### config.mk
export PLATFORM = ihp-sg13g2
export DESIGN_NAME = mult_rr_sched
export DESIGN_NICKNAME = d
export VERILOG_FILES = /design/src/rtl/mult_rr_sched.sv
export SDC_FILE = /design/constraint.sdc
export NUM_CORES = 1
export LEC_CHECK = 0
export ABC_CLOCK_PERIOD_IN_PS = 1050
export BUFFER_PORTS_ARGS = -buffer_cell sg13g2_buf_4
export CORE_MARGIN = 24
export CORE_UTILIZATION = 44
export CTS_BUF_LIST = sg13g2_buf_16
export CTS_CLUSTER_SIZE = 5
export DETAILED_ROUTE_END_ITERATION = 16
export MAX_ROUTING_LAYER = Metal4
export PLACE_DENSITY_LB_ADDON = 0.3
export SYNTH_ARGS = -nofsm -noshare
export SYNTH_HDL_FRONTEND = slang
export SYNTH_SLANG_ARGS = --single-unit
export TNS_END_PERCENT = 5
### constraint.sdc
create_clock -name clk -period 1.05 [get_ports clk]
set_input_delay 0.1575 -clock clk [delete_from_list [all_inputs] [get_ports clk]]
set_output_delay 0.1575 -clock clk [all_outputs]
set_load 0.03 [all_outputs]
### src/rtl/mult_rr_sched.sv
// rtl/mult_rr_sched.sv - round-robin scheduler sharing one init/done shift-add multiplier
// Optional watchdog on the multiplier wait: MULT_TIMEOUT_EN.
module mult_rr_sched #(
    parameter int NREQ = 4,
    parameter int W    = 4,
    parameter int TMO  = 64,
    localparam int ID_W = (NREQ > 1) ? $clog2(NREQ) : 1
) (
    input  logic              clk,
    input  logic              rst_n,
    input  logic [NREQ-1:0]   req,
    input  logic [NREQ*W-1:0] a_in,
    input  logic [NREQ*W-1:0] b_in,
    output logic [NREQ-1:0]   gnt,
    output logic              rsp_valid,
    output logic [ID_W-1:0]   rsp_id,
    output logic [2*W-1:0]    rsp_prod,
    output logic              rsp_err,
    output logic              busy,
    output logic              m_init,
    output logic [W-1:0]      m_a,
    output logic [W-1:0]      m_b,
    input  logic              m_done,
    input  logic [2*W-1:0]    m_result
);

    typedef enum logic [2:0] {
        S_IDLE,
        S_ISSUE,
        S_WAIT,
        S_CAPT,
        S_REL
    } state_t;

    state_t            r_state;
    state_t            w_next;
    logic [ID_W-1:0]   r_ptr;
    logic [ID_W-1:0]   r_id;
    logic [NREQ-1:0]   r_gnt;
    logic              r_rsp_valid;
    logic [ID_W-1:0]   r_rsp_id;
    logic [2*W-1:0]    r_rsp_prod;
    logic              r_m_init;
    logic [W-1:0]      r_m_a;
    logic [W-1:0]      r_m_b;
    logic              w_found;
    logic [ID_W-1:0]   w_idx;
    logic [ID_W-1:0]   w_j;
    logic [ID_W-1:0]   w_ptr_nxt;
    logic              w_start;
    logic              w_tmo;

    // First requester at or above the pointer, wrapping at NREQ.
    always_comb begin
        w_found = 1'b0;
        w_idx   = '0;
        w_j     = '0;
        for (int k = 0; k < NREQ; k++) begin
            w_j = ID_W'((int'(r_ptr) + k) % NREQ);
            if (!w_found && req[w_j]) begin
                w_found = 1'b1;
                w_idx   = w_j;
            end
        end
    end

    assign w_ptr_nxt = ID_W'((int'(w_idx) + 1) % NREQ);
    // A done level left over from a previous job blocks new grants.
    assign w_start   = w_found && !m_done;

`ifdef MULT_TIMEOUT_EN
    localparam int CW = $clog2(TMO + 1);
    logic [CW-1:0] r_tmo_cnt;
    logic          r_tmo_hit;
    logic          r_rsp_err;

    assign w_tmo = !m_done && (r_tmo_cnt == CW'(TMO - 1));

    always_ff @(posedge clk or negedge rst_n) begin
        if (!rst_n) begin
            r_tmo_cnt <= '0;
            r_tmo_hit <= 1'b0;
            r_rsp_err <= 1'b0;
        end else begin
            r_rsp_err <= 1'b0;
            if (r_state == S_ISSUE) begin
                r_tmo_cnt <= '0;
                r_tmo_hit <= 1'b0;
            end else if (r_state == S_WAIT) begin
                r_tmo_cnt <= r_tmo_cnt + 1'b1;
                if (w_tmo) r_tmo_hit <= 1'b1;
            end else if (r_state == S_CAPT) begin
                r_rsp_err <= r_tmo_hit;
            end
        end
    end
    assign rsp_err = r_rsp_err;
`else
    assign w_tmo   = 1'b0;
    assign rsp_err = 1'b0;
`endif

    always_ff @(posedge clk or negedge rst_n) begin
        if (!rst_n) r_state <= S_IDLE;
        else        r_state <= w_next;
    end

    always_comb begin
        w_next = r_state;
        case (r_state)
            S_IDLE:  if (w_start) w_next = S_ISSUE;
            S_ISSUE: w_next = S_WAIT;
            S_WAIT:  if (m_done || w_tmo) w_next = S_CAPT;
            S_CAPT:  w_next = S_REL;
            S_REL:   if (!m_done) w_next = S_IDLE;
            default: w_next = S_IDLE;
        endcase
    end

    always_ff @(posedge clk or negedge rst_n) begin
        if (!rst_n) begin
            r_ptr       <= '0;
            r_id        <= '0;
            r_gnt       <= '0;
            r_rsp_valid <= 1'b0;
            r_rsp_id    <= '0;
            r_rsp_prod  <= '0;
            r_m_init    <= 1'b0;
            r_m_a       <= '0;
            r_m_b       <= '0;
        end else begin
            r_gnt       <= '0;
            r_rsp_valid <= 1'b0;
            case (r_state)
                S_IDLE: begin
                    if (w_start) begin
                        r_gnt <= NREQ'(1) << w_idx;
                        r_m_a <= a_in[w_idx*W +: W];
                        r_m_b <= b_in[w_idx*W +: W];
                        r_id  <= w_idx;
                        r_ptr <= w_ptr_nxt;
                    end
                end
                S_ISSUE: r_m_init <= 1'b1;
                S_CAPT: begin
                    r_rsp_valid <= 1'b1;
                    r_rsp_id    <= r_id;
                    r_m_init    <= 1'b0;
`ifdef MULT_TIMEOUT_EN
                    r_rsp_prod  <= r_tmo_hit ? '0 : m_result;
`else
                    r_rsp_prod  <= m_result;
`endif
                end
                default: ;
            endcase
        end
    end

    assign gnt       = r_gnt;
    assign rsp_valid = r_rsp_valid;
    assign rsp_id    = r_rsp_id;
    assign rsp_prod  = r_rsp_prod;
    assign busy      = (r_state != S_IDLE);
    assign m_init    = r_m_init;
    assign m_a       = r_m_a;
    assign m_b       = r_m_b;

endmodule
==> metrics.md, run 1 <==
| Metric | Value |
|---|---|
| Final worst setup slack | -0.0601 ns |
| Outcome | finished with violations |
| TritonCTS Buffers | 9 |
| Syn. warnings | 1 |
| Setup TNS | -0.351 ns |
| Reg2Reg Launch Point | r_state[1] |
| Period minus WS final | roughly 1.1 ns |
| GPL Wtd Cong | 0.715 |
| WL Metal4 | about 120 µm |
| Simple-gate area share of the yosys netlist | 0.189 |
| DRT antenna net count | 0 |
| Compound-Gate Fraction of Synth Area | 0.138 |
| Final Total Pwr | between 6 and 7 mW |
| Crit path launch | r_state[1] |
| Worst Path Required | between 1 and 1.5 ns |
| Worst Hold Class | in -> reg |
| Slowest cell on the critical path | dfrbpq_2 |
| CTS Sinks | 31 |
| Final core utilization | 0.764 |
| Post-cts hold buffer count | 0 |
| Die area | between 15000 and 20000 µm² |
| TAP cells | 0 |
| WP data arrival | ~1.1 ns |
| Crit path kind | reg -> reg |
| First-pass GRT wire length | 11.5 mm |
| Crit path max fanout | 8 |
| R2R cell count | 5 |
| Worst vdd ir | roughly 4.1 mV |
| Main combinational cell family by area after synthesis | simple AND/OR/NAND/NOR gates |
| Final period util | 1.06 |
| Initial Util | 0.461 |
| Worst setup SP type | flop |
| RSZ-0062 raised after global routing | yes |
| XOR/XNOR share of the synthesized area | 0.0106 |
| Syn Std Cell Area | about 2700 µm² |
| Area growth syn-to-layout | 65.9% |
| Final Skew | about 0.0026 ns |
| Final cell count without fillers | between 200 and 300 |
| Layout cell share with drive strength beyond 1 | 0.401 |
| Final Cell Area | about 4500 µm² |
| WHS | 0.180 ns |
| Setup violators final | 8 |
| Post-place setup slack | -0.141 ns |
| GRT overflow | 0 |
| Post-Route WL | around 7.5 mm |
| Mapped Cells | between 100 and 150 |
| Final net count | 304 |
| FF-to-FF setup slack | -0.06 ns |
| Worst-path cell chain | or2_1 > or2_2 > or3_1 > nor2_2 > a221oi_1 |
| Post-Place Cells | 240 |
| Relative slew slack | 0.897 |
| Vias in the first global route | approximately 1.6k |
| Max-fanout violation count | 0 |
| Final Slew Violations | 0 |
| TritonRoute pass-1 iters | 4 |
| CP endpoint kind | flop |
| I/O pin total | 73 |
| Antenna Cells | 0 |
| Synthesized flop and latch total | 31 |
| Power per Cell Area | approximately 1400 nW/µm² |
| Clock Latency Late Sink | roughly 0.16 ns |
| Delay-heaviest family, CP | simple AND/OR/NAND/NOR gates |
| Max Cap Viol | 0 |
| Final Hold Fails | 0 |
| Critical path depth | 5 |
| Total track usage | 0.0922 |
| Worst-margin pin slew | around 0.26 ns |
| Drc violations | 0 |
| Routed Metal2 length | ~4.3 mm |
| CTS root buf | buf_16 |
| Row Count | 20 |
| CP max stage delay | 0.18 ns |
| CTS tree | done |
| Worst R2R End | m_a[3] |
| Largest net degree at the start of global routing | 9 |
| Sequential fraction of the synthesis area | 0.554 |
| Via count | around 1.5k |
| Failing checks | setup timing |
| Clock transition at path regs | around 0.02 ns |
| Die Ht | around 130 µm |
| Leakage Power | around 140 nW |
| Synth Area per Inst | around 19 µm² |
| Initial antenna violation count | 0 |
| Placeable Area | approximately 6000 µm² |
| Metal3 wire length | 3.10 mm |
| Initial DRC Count | between 100 and 150 |
| Routed vias/inst | around 5.7 |
| CTS max path bufs | 2 |
| Port bufs | just over 70 |
| Placed cell area | 4000 µm² |
| Dpl hpwl | about 6.0 mm |
| Setup crit end | m_a[3] |
| Htree depth | 3 |
| Post-synth net total | between 150 and 200 |
| Commonest non-fill, non-tap cell in the layout | buf_4 |
| WP buf/inv | 0 |
| Wirelength per Cell | ~29 µm |
| Maximum clock rate | between 0.9 and 1 GHz |
| Die extent in x | ~130 µm |
| Commonest non-fill, non-tap cells in the layout | buf_4 (71), dfrbpq_1 (28), buf_1 (26) |
| Yosys cell types | 26 |
| Post-synthesis mux area share | 0.0662 |
## layer usage
metal / global-route usage / share of wire / up-vias
Metal2: 0.177 / 0.57 / 693
Metal4: 0 / 0.016 / 0
Metal5: - / 0 / -
Metal3: 0.0979 / 0.41 / 31
Metal1: - / - / 781
## synth_stat cells (all sizes together)
library cell | n | area share
or4 | 8 | 0.042
nand2 | 15 | 0.040
xnor2 | 2 | 0.011
nand3b | 1 | 0.0046
mux2 | 10 | 0.066
or2 | 2 | 0.0066
nor2 | 12 | 0.032
or3 | 2 | 0.0093
inv | 5 | 0.0099
nand2b | 1 | 0.0033
tielo | 1 | 0.0026
a221oi | 9 | 0.048
buf | 7 | 0.030
nor3 | 5 | 0.019
nor2b | 4 | 0.013
nor4 | 2 | 0.012
and2 | 2 | 0.0066
dfrbpq | 31 | 0.55
a21oi | 12 | 0.044
o21ai | 14 | 0.046
## registers in the layout, summed over array words and instances (netlist names)
name and cells:
m_a 4, m_init 1, r_id 2, r_ptr 2, rsp_valid 1, r_state 3, m_b 4, gnt 4
rsp_id 2, rsp_prod 8
## cell families after synthesis
family / count (synthesis)
other: 1
DFF: 31
xor gates and xnor gates: 2
buffers and inverters: 12
AOI/OAI and AO/OA: 35
muxes: 10
and+or+nand+nor: 54
## layout make-up
cell class                      count  area (µm²)
Inverter                            5        27.2
Timing Repair Buffer              108        1410
Clock buffer                        9         408
Sequential cell                    31        1520
Tie cell                            1        7.26
Multi-Input combinational cell    101        1130
Fill cell                         255        1400
Clock inverter                      7        38.1
## tightest hold or removal path, stage by stage
cell and delay (ns):
buf_4 0.06, nand2_1 0.03, a221oi_1 0.05
## report_power, final
group          internal, mW  switching, mW
Clock                  1.26          0.453
Sequential             2.31          0.191
Combinational          1.10           1.12
Total                  4.68           1.77
## timing repair
action                                  4_1_cts  5_1_grt
endpoints found under the setup margin       11       22
pin swaps                                    10       12
resized for setup                             7        5
setup buffers                                 6        0
endpoints found under the hold margin         0        0
## how the worst min path moves through the flow
stage | from | to | slack [ns] | depth (start not counted)
5_1_grt | a_in[8] | m_a[0] | 0.18 | 3
6_report | b_in[11] | m_b[3] | 0.18 | 3
2_1_floorplan | rst_n | gnt[0] | 0.25 | 0
4_1_cts | a_in[9] | m_a[1] | 0.17 | 3
3_3_place_gp | r_id[0] | r_id[0] | 0.27 | 2
3_5_place_dp | rsp_id[1] | rsp_id[1] | 0.29 | 2
Power figures use the tool's default switching activity.
==> inputs of run 2 (changes only) <==
--- a/config.mk
+++ b/config.mk
@@ -14,6 +14,7 @@
 export DETAILED_ROUTE_END_ITERATION = 16
 export MAX_ROUTING_LAYER = Metal4
 export PLACE_DENSITY_LB_ADDON = 0.3
+export RECOVER_POWER = 50
 export SYNTH_ARGS = -nofsm -noshare
 export SYNTH_HDL_FRONTEND = slang
 export SYNTH_SLANG_ARGS = --single-unit
==> run 2 against run 1 <==
- the run still ends with setup timing unresolved
- sequential power about the same
- first-iteration DRC count down 11%
- register-to-register slack barely moved
- die area did not move
- clock-buffer cell count unchanged
- via count decreased by 0.40%
==> metrics.md, run 2 (synthesis results as in run 1) <==
| Metric | Value |
|---|---|
| Fillcell total | 258 (was 255) |
| Commonest non-fill, non-tap cell in the layout | buf_4 (unchanged) |
| Final period util | 1.05 (was 1.06) |
| Worst vdd ir | 4.81 mV (was 4.13 mV) |
| Worst-margin pin slew | 0.257 ns (about the same) |
| Setup violators final | 8 (unchanged) |
| Final core utilization | 0.758 (was 0.764) |
| Largest net degree at the start of global routing | 9 (unchanged) |
| Dpl hpwl | 6.04 mm (unchanged) |
| Area growth syn-to-layout | 64.5% (was 65.9%) |
| Row Count | 20 (unchanged) |
| Final Skew | 0.00263 ns (was 0.00259 ns) |
| FF+latch area | 1520 µm² (unchanged) |
| Initial antenna violation count | 0 (unchanged) |
| TritonRoute pass-1 iters | 4 (unchanged) |
| Commonest non-fill, non-tap cells in the layout | buf_4 (66), buf_1 (31), dfrbpq_1 (28) (was buf_4 (71), dfrbpq_1 (28), buf_1 (26)) |
| CP endpoint kind | flop (unchanged) |
| Post-Route WL | 7.50 mm (was 7.47 mm) |
| Drc violations | 0 (unchanged) |
| Final worst setup slack | -0.0559 ns (was -0.0601 ns) |
| Antenna Cells | 0 (unchanged) |
| CTS tree | done (unchanged) |
| CTS max path bufs | 2 (unchanged) |
| Crit path kind | reg -> reg (unchanged) |
| Initial Util | 0.461 (unchanged) |
| Post-place setup slack | -0.141 ns (unchanged) |
| Routed vias/inst | 5.72 (was 5.74) |
| WL Metal4 | 94 µm (was 116 µm) |
| Initial DRC Count | 93 (was 104) |
| Final cell count without fillers | 262 (unchanged) |
| Total track usage | 0.0922 (unchanged) |
| Final Slew Violations | 0 (unchanged) |
| First-pass GRT wire length | 11.5 mm (unchanged) |
| GRT overflow | 0 (unchanged) |
| Final Cell Area | 4510 µm² (was 4550 µm²) |
| Max FFs per register | 8 (unchanged) |
| Period minus WS final | 1.11 ns (about the same) |
| GPL Wtd Cong | 0.715 (unchanged) |
| Vias in the first global route | 1579 (unchanged) |
| Clock transition at path regs | 0.02 ns (about the same) |
| Maximum clock rate | 0.904 GHz (was 0.901 GHz) |
| Placeable Area | 5950 µm² (unchanged) |
| Worst setup SP type | flop (unchanged) |
| Crit path max fanout | 8 (unchanged) |
| Max Cap Viol | 0 (unchanged) |
| Post-cts hold buffer count | 0 (unchanged) |
| CTS Sinks | 31 (unchanged) |
| Die area | 16100 µm² (unchanged) |
| I/O pin total | 73 (unchanged) |
| Leakage Power | 136 nW (was 135 nW) |
| WHS | 0.180 ns (about the same) |
| Htree depth | 3 (unchanged) |
| Routed Metal2 length | 4.30 mm (was 4.26 mm) |
| Relative slew slack | 0.897 (about the same) |
| Port bufs | 71 (unchanged) |
| Wirelength per Cell | 28.6 µm (was 28.5 µm) |
| FF-to-FF setup slack | -0.06 ns (about the same) |
| Placed cell area | 4000 µm² (unchanged) |
| RSZ-0062 raised after global routing | yes (unchanged) |
| TritonCTS Buffers | 9 (unchanged) |
| WP data arrival | 1.12 ns (about the same) |
| Multi-input gate area | 1130 µm² (unchanged) |
| Via count | 1499 (was 1505) |
| CTS root buf | buf_16 (unchanged) |
| Die Ht | 127 µm (unchanged) |
| Clock Latency Late Sink | 0.16 ns (about the same) |
| Worst Path Required | 1.06 ns (about the same) |
| Outcome | finished with violations (unchanged) |
| Power per Cell Area | 1420 nW/µm² (about the same) |
| Final net count | 304 (unchanged) |
| Worst Hold Class | in -> reg (unchanged) |
| Post-Place Cells | 240 (unchanged) |
| DRT antenna net count | 0 (unchanged) |
| Failing checks | setup timing (unchanged) |
| Max-fanout violation count | 0 (unchanged) |
| Metal3 wire length | 3.10 mm (about the same) |
| Die extent in x | 127 µm (unchanged) |
| TAP cells | 0 (unchanged) |
| Layout cell share with drive strength beyond 1 | 0.382 (was 0.401) |
| Final Hold Fails | 0 (unchanged) |
[run 2: area by class of cell]
cell class,count,area share
flip-flops and latches,31,0.338
inverters,5,0.00603
tie cells,1,0.00161
repair buffers,108,0.305
multi-input cells,101,0.250
clock buffers,9,0.0905
clock inverters,7,0.00845
[run 2: per-stage QoR]
| stage | TNS (ns) | total power [mW] |
|---|---|---|
| 3_3_place_gp | -0.230 | 4.56 |
| 3_5_place_dp | -0.896 | 4.63 |
| 5_1_grt | -1.08 | 6.72 |
| 6_report | -0.315 | 6.43 |
| 2_1_floorplan | -0.663 | 3.61 |
| 4_1_cts | -0.166 | 6.45 |
[run 2: power by group]
group	internal (mW)	total, mW	switching [mW]
logic	1.09	2.21	1.12
registers	2.31	2.50	0.188
clock network	1.26	1.71	0.451
total	4.66	6.43	1.76
[run 2: worst paths after layout]
check | from | endpoint | cells after the start
setup / recovery | r_state[1] | m_a[3] | 5
setup reg to reg | r_state[1] | m_a[3] | 5
max in group asynchronous | rst_n | rsp_id[1] | 2
min in group asynchronous | rst_n | m_b[2] | 1
hold / removal | b_in[9] | m_b[1] | 3
hold reg to reg | rsp_id[1] | rsp_id[1] | 2
[run 2: worst max-delay path: stages (launching register included)]
cell and delay, ns:
dfrbpq_2 0.17, or2_1 0.14, or2_2 0.15, or3_1 0.18, nor2_2 0.18, a221oi_1 0.14
[run 2: repair_timing]
action,in CTS,in global routing
resized for setup,7,5
pin swaps,10,12
setup endpoints to repair,11,22
setup buffers,6,0
[run 2: layer usage]
layer,vias up,share of wire,global-route usage
Metal1,781,-,-
Metal2,689,0.57,0.177
Metal3,29,0.41,0.0979
Metal4,0,0.013,0
Metal5,-,0,-
==> inputs of run 3 (changes only) <==
--- a/config.mk
+++ b/config.mk
@@ -6,15 +6,16 @@
 export NUM_CORES = 1
 export LEC_CHECK = 0
 export ABC_CLOCK_PERIOD_IN_PS = 1050
-export BUFFER_PORTS_ARGS = -buffer_cell sg13g2_buf_4
 export CORE_MARGIN = 24
-export CORE_UTILIZATION = 44
+export CORE_UTILIZATION = 45
 export CTS_BUF_LIST = sg13g2_buf_16
 export CTS_CLUSTER_SIZE = 5
 export DETAILED_ROUTE_END_ITERATION = 16
+export DONT_BUFFER_PORTS = 1
 export MAX_ROUTING_LAYER = Metal4
 export PLACE_DENSITY_LB_ADDON = 0.3
 export RECOVER_POWER = 50
+export SLEW_MARGIN = 20
 export SYNTH_ARGS = -nofsm -noshare
 export SYNTH_HDL_FRONTEND = slang
 export SYNTH_SLANG_ARGS = --single-unit
==> run 3 against run 2 <==
- sequential power is 16% higher
- critical path depth is 1 higher
- flip-flop and latch count stayed put
- die area is 1.4% lower
- core utilization is 15 points lower
- wire length is 13% lower
- register-to-register slack better by 0.06 ns
- the run now ends clean
- clock power hardly changed
- global-route usage is 1.2 points lower
==> metrics.md, run 3 (synthesis results as in run 1) <==
| Metric | Value |
|---|---|
| Outcome | completed (was finished with violations) |
| Worst setup SP type | flop (unchanged) |
| Post-Place Cells | 161 (was 240) |
| Setup violators final | 0 (was 8) |
| CTS tree | done (unchanged) |
| Initial Util | 0.491 (was 0.461) |
| Final Skew | 0.00495 ns (was 0.00263 ns) |
| Via count | 1202 (was 1499) |
| Setup TNS | 0 ns (was -0.315 ns) |
| Worst vdd ir | 7.27 mV (was 4.81 mV) |
| GRT overflow | 0 (unchanged) |
| Crit path max fanout | 4 (was 8) |
| Max Cap Viol | 0 (unchanged) |
| TAP cells | 0 (unchanged) |
| Final cell count without fillers | 180 (was 262) |
| Final period util | 0.997 (was 1.05) |
| R2R cell count | 6 (was 5) |
| Drc violations | 0 (unchanged) |
| Relative slew slack | 0.922 (was 0.897) |
| GPL Wtd Cong | 0.730 (was 0.715) |
| Final Hold Fails | 0 (unchanged) |
| Crit path kind | reg -> reg (unchanged) |
| Initial DRC Count | 45 (was 93) |
| Post-Route WL | 6.55 mm (was 7.50 mm) |
| Wirelength per Cell | 36.4 µm (was 28.6 µm) |
| Htree depth | 3 (unchanged) |
| Period minus WS final | 1.05 ns (was 1.11 ns) |
| WP data arrival | 1.07 ns (was 1.12 ns) |
| FF-to-FF setup slack | 0.003 ns (was -0.06 ns) |
| Max-fanout violation count | 0 (unchanged) |
| Final Slew Violations | 0 (unchanged) |
| Row Count | 19 (was 20) |
| Die Ht | 126 µm (was 127 µm) |
| Final Cell Area | 3380 µm² (was 4510 µm²) |
| First-pass GRT wire length | 9.73 mm (was 11.5 mm) |
| CTS Sinks | 31 (unchanged) |
| Commonest non-fill, non-tap cells in the layout | dfrbpq_1 (29), nand2_1 (14), o21ai_1 (14) (was buf_4 (66), buf_1 (31), dfrbpq_1 (28)) |
| I/O pin total | 73 (unchanged) |
| CTS root buf | buf_16 (unchanged) |
| Port bufs | 0 (was 71) |
| TritonCTS Buffers | 9 (unchanged) |
| Final net count | 222 (was 304) |
| Initial antenna violation count | 0 (unchanged) |
| Power per Cell Area | 1700 nW/µm² (was 1420 nW/µm²) |
| Leakage Power | 166 nW (was 136 nW) |
| DRT antenna net count | 0 (unchanged) |
| Layout cell share with drive strength beyond 1 | 0.172 (was 0.382) |
| CTS max path bufs | 2 (unchanged) |
| Reg2Reg Launch Point | r_state[0] (was r_state[1]) |
| Dpl hpwl | 5.25 mm (was 6.04 mm) |
| Clock transition at path regs | 0.02 ns (about the same) |
| RSZ-0062 raised after global routing | yes (unchanged) |
| TritonRoute pass-1 iters | 4 (unchanged) |
| Worst R2R End | m_a[1] (was m_a[3]) |
| Max FFs per register | 8 (unchanged) |
| Worst Path Required | 1.08 ns (was 1.06 ns) |
| Placeable Area | 5580 µm² (was 5950 µm²) |
| CP endpoint kind | flop (unchanged) |
| Vias in the first global route | 1274 (was 1579) |
| Worst Hold Class | in -> async (was in -> reg) |
| Die area | 15900 µm² (was 16100 µm²) |
| Placed cell area | 2870 µm² (was 4000 µm²) |
| Commonest non-fill, non-tap cell in the layout | dfrbpq_1 (was buf_4) |
| Routed vias/inst | 6.68 (was 5.72) |
| Die extent in x | 126 µm (was 127 µm) |
| Total track usage | 0.0805 (was 0.0922) |
| Worst-margin pin slew | 0.196 ns (was 0.257 ns) |
| Maximum clock rate | 0.955 GHz (was 0.904 GHz) |
| Largest net degree at the start of global routing | 32 (was 9) |
| Antenna Cells | 0 (unchanged) |
| Clock Latency Late Sink | 0.16 ns (about the same) |
| Area growth syn-to-layout | 23.4% (was 64.5%) |
==> run 3: layer usage <==
layer,global-route usage,vias up,share of wire,routed length (µm)
Metal1,-,618,-,-
Metal2,0.139,553,0.49,3190
Metal3,0.0978,31,0.49,3200
Metal4,0,0,0.023,151
Metal5,-,-,0,0
==> run 3: cell type report <==
cell class                 count  area [µm²]
fill                         274        2200
clock inverter                 7        38.1
multi-input combinational    101        1110
inverter                       5        27.2
timing repair buffer          26         267
clock buffer                   9         408
tie                            1        7.26
sequential                    31        1520
==> run 3: worst max-delay path by stage <==
stage / startpoint / end / slack (ns) / depth (start not counted)
6_report: r_state[0] / m_a[1] / 0.003 / 6
5_1_grt: r_ptr[1] / r_ptr[1] / -0.09 / 8
4_1_cts: r_state[1] / m_b[0] / -0.006 / 6
3_5_place_dp: r_state[0] / m_b[3] / -0.04 / 5
3_3_place_gp: r_ptr[1] / m_b[0] / -0.003 / 6
2_1_floorplan: r_state[1] / m_b[3] / -0.08 / 6
==> run 3: critical path, stage by stage, from the launching register on <==
cell,delay [ns]
dfrbpq_1,0.17
or2_1,0.14
nor4_2,0.14
nand3b_1,0.17
buf_2,0.13
a21oi_1,0.08
a221oi_1,0.08
==> run 3: power by group <==
part | switching (mW) | internal [mW] | total (mW)
Sequential | 0.586 | 2.32 | 2.90
Clock | 0.443 | 1.26 | 1.71
Combinational | 0.576 | 0.577 | 1.15
==> run 3: metrics by stage <==
stage | hold WS, ns | util | power, mW | worst slack (ns)
3_5_place_dp | 0.271 | 0.514 | 4.00 | -0.0380
4_1_cts | 0.101 | 0.604 | 5.79 | -0.00565
2_1_floorplan | 0.255 | - | 3.61 | -0.0797
5_1_grt | 0.0919 | 0.606 | 6.04 | -0.0878
3_3_place_gp | 0.270 | 0.514 | 3.95 | -0.00287
6_report | 0.0991 | 0.606 | 5.76 | 0.00303
==> run 3: repair_timing <==
item                       4_1_cts  5_1_grt
setup buffers                    3        0
hold buffers                     0        0
resized for setup                6        4
setup endpoints to repair        9       16
pin swaps                        5        4
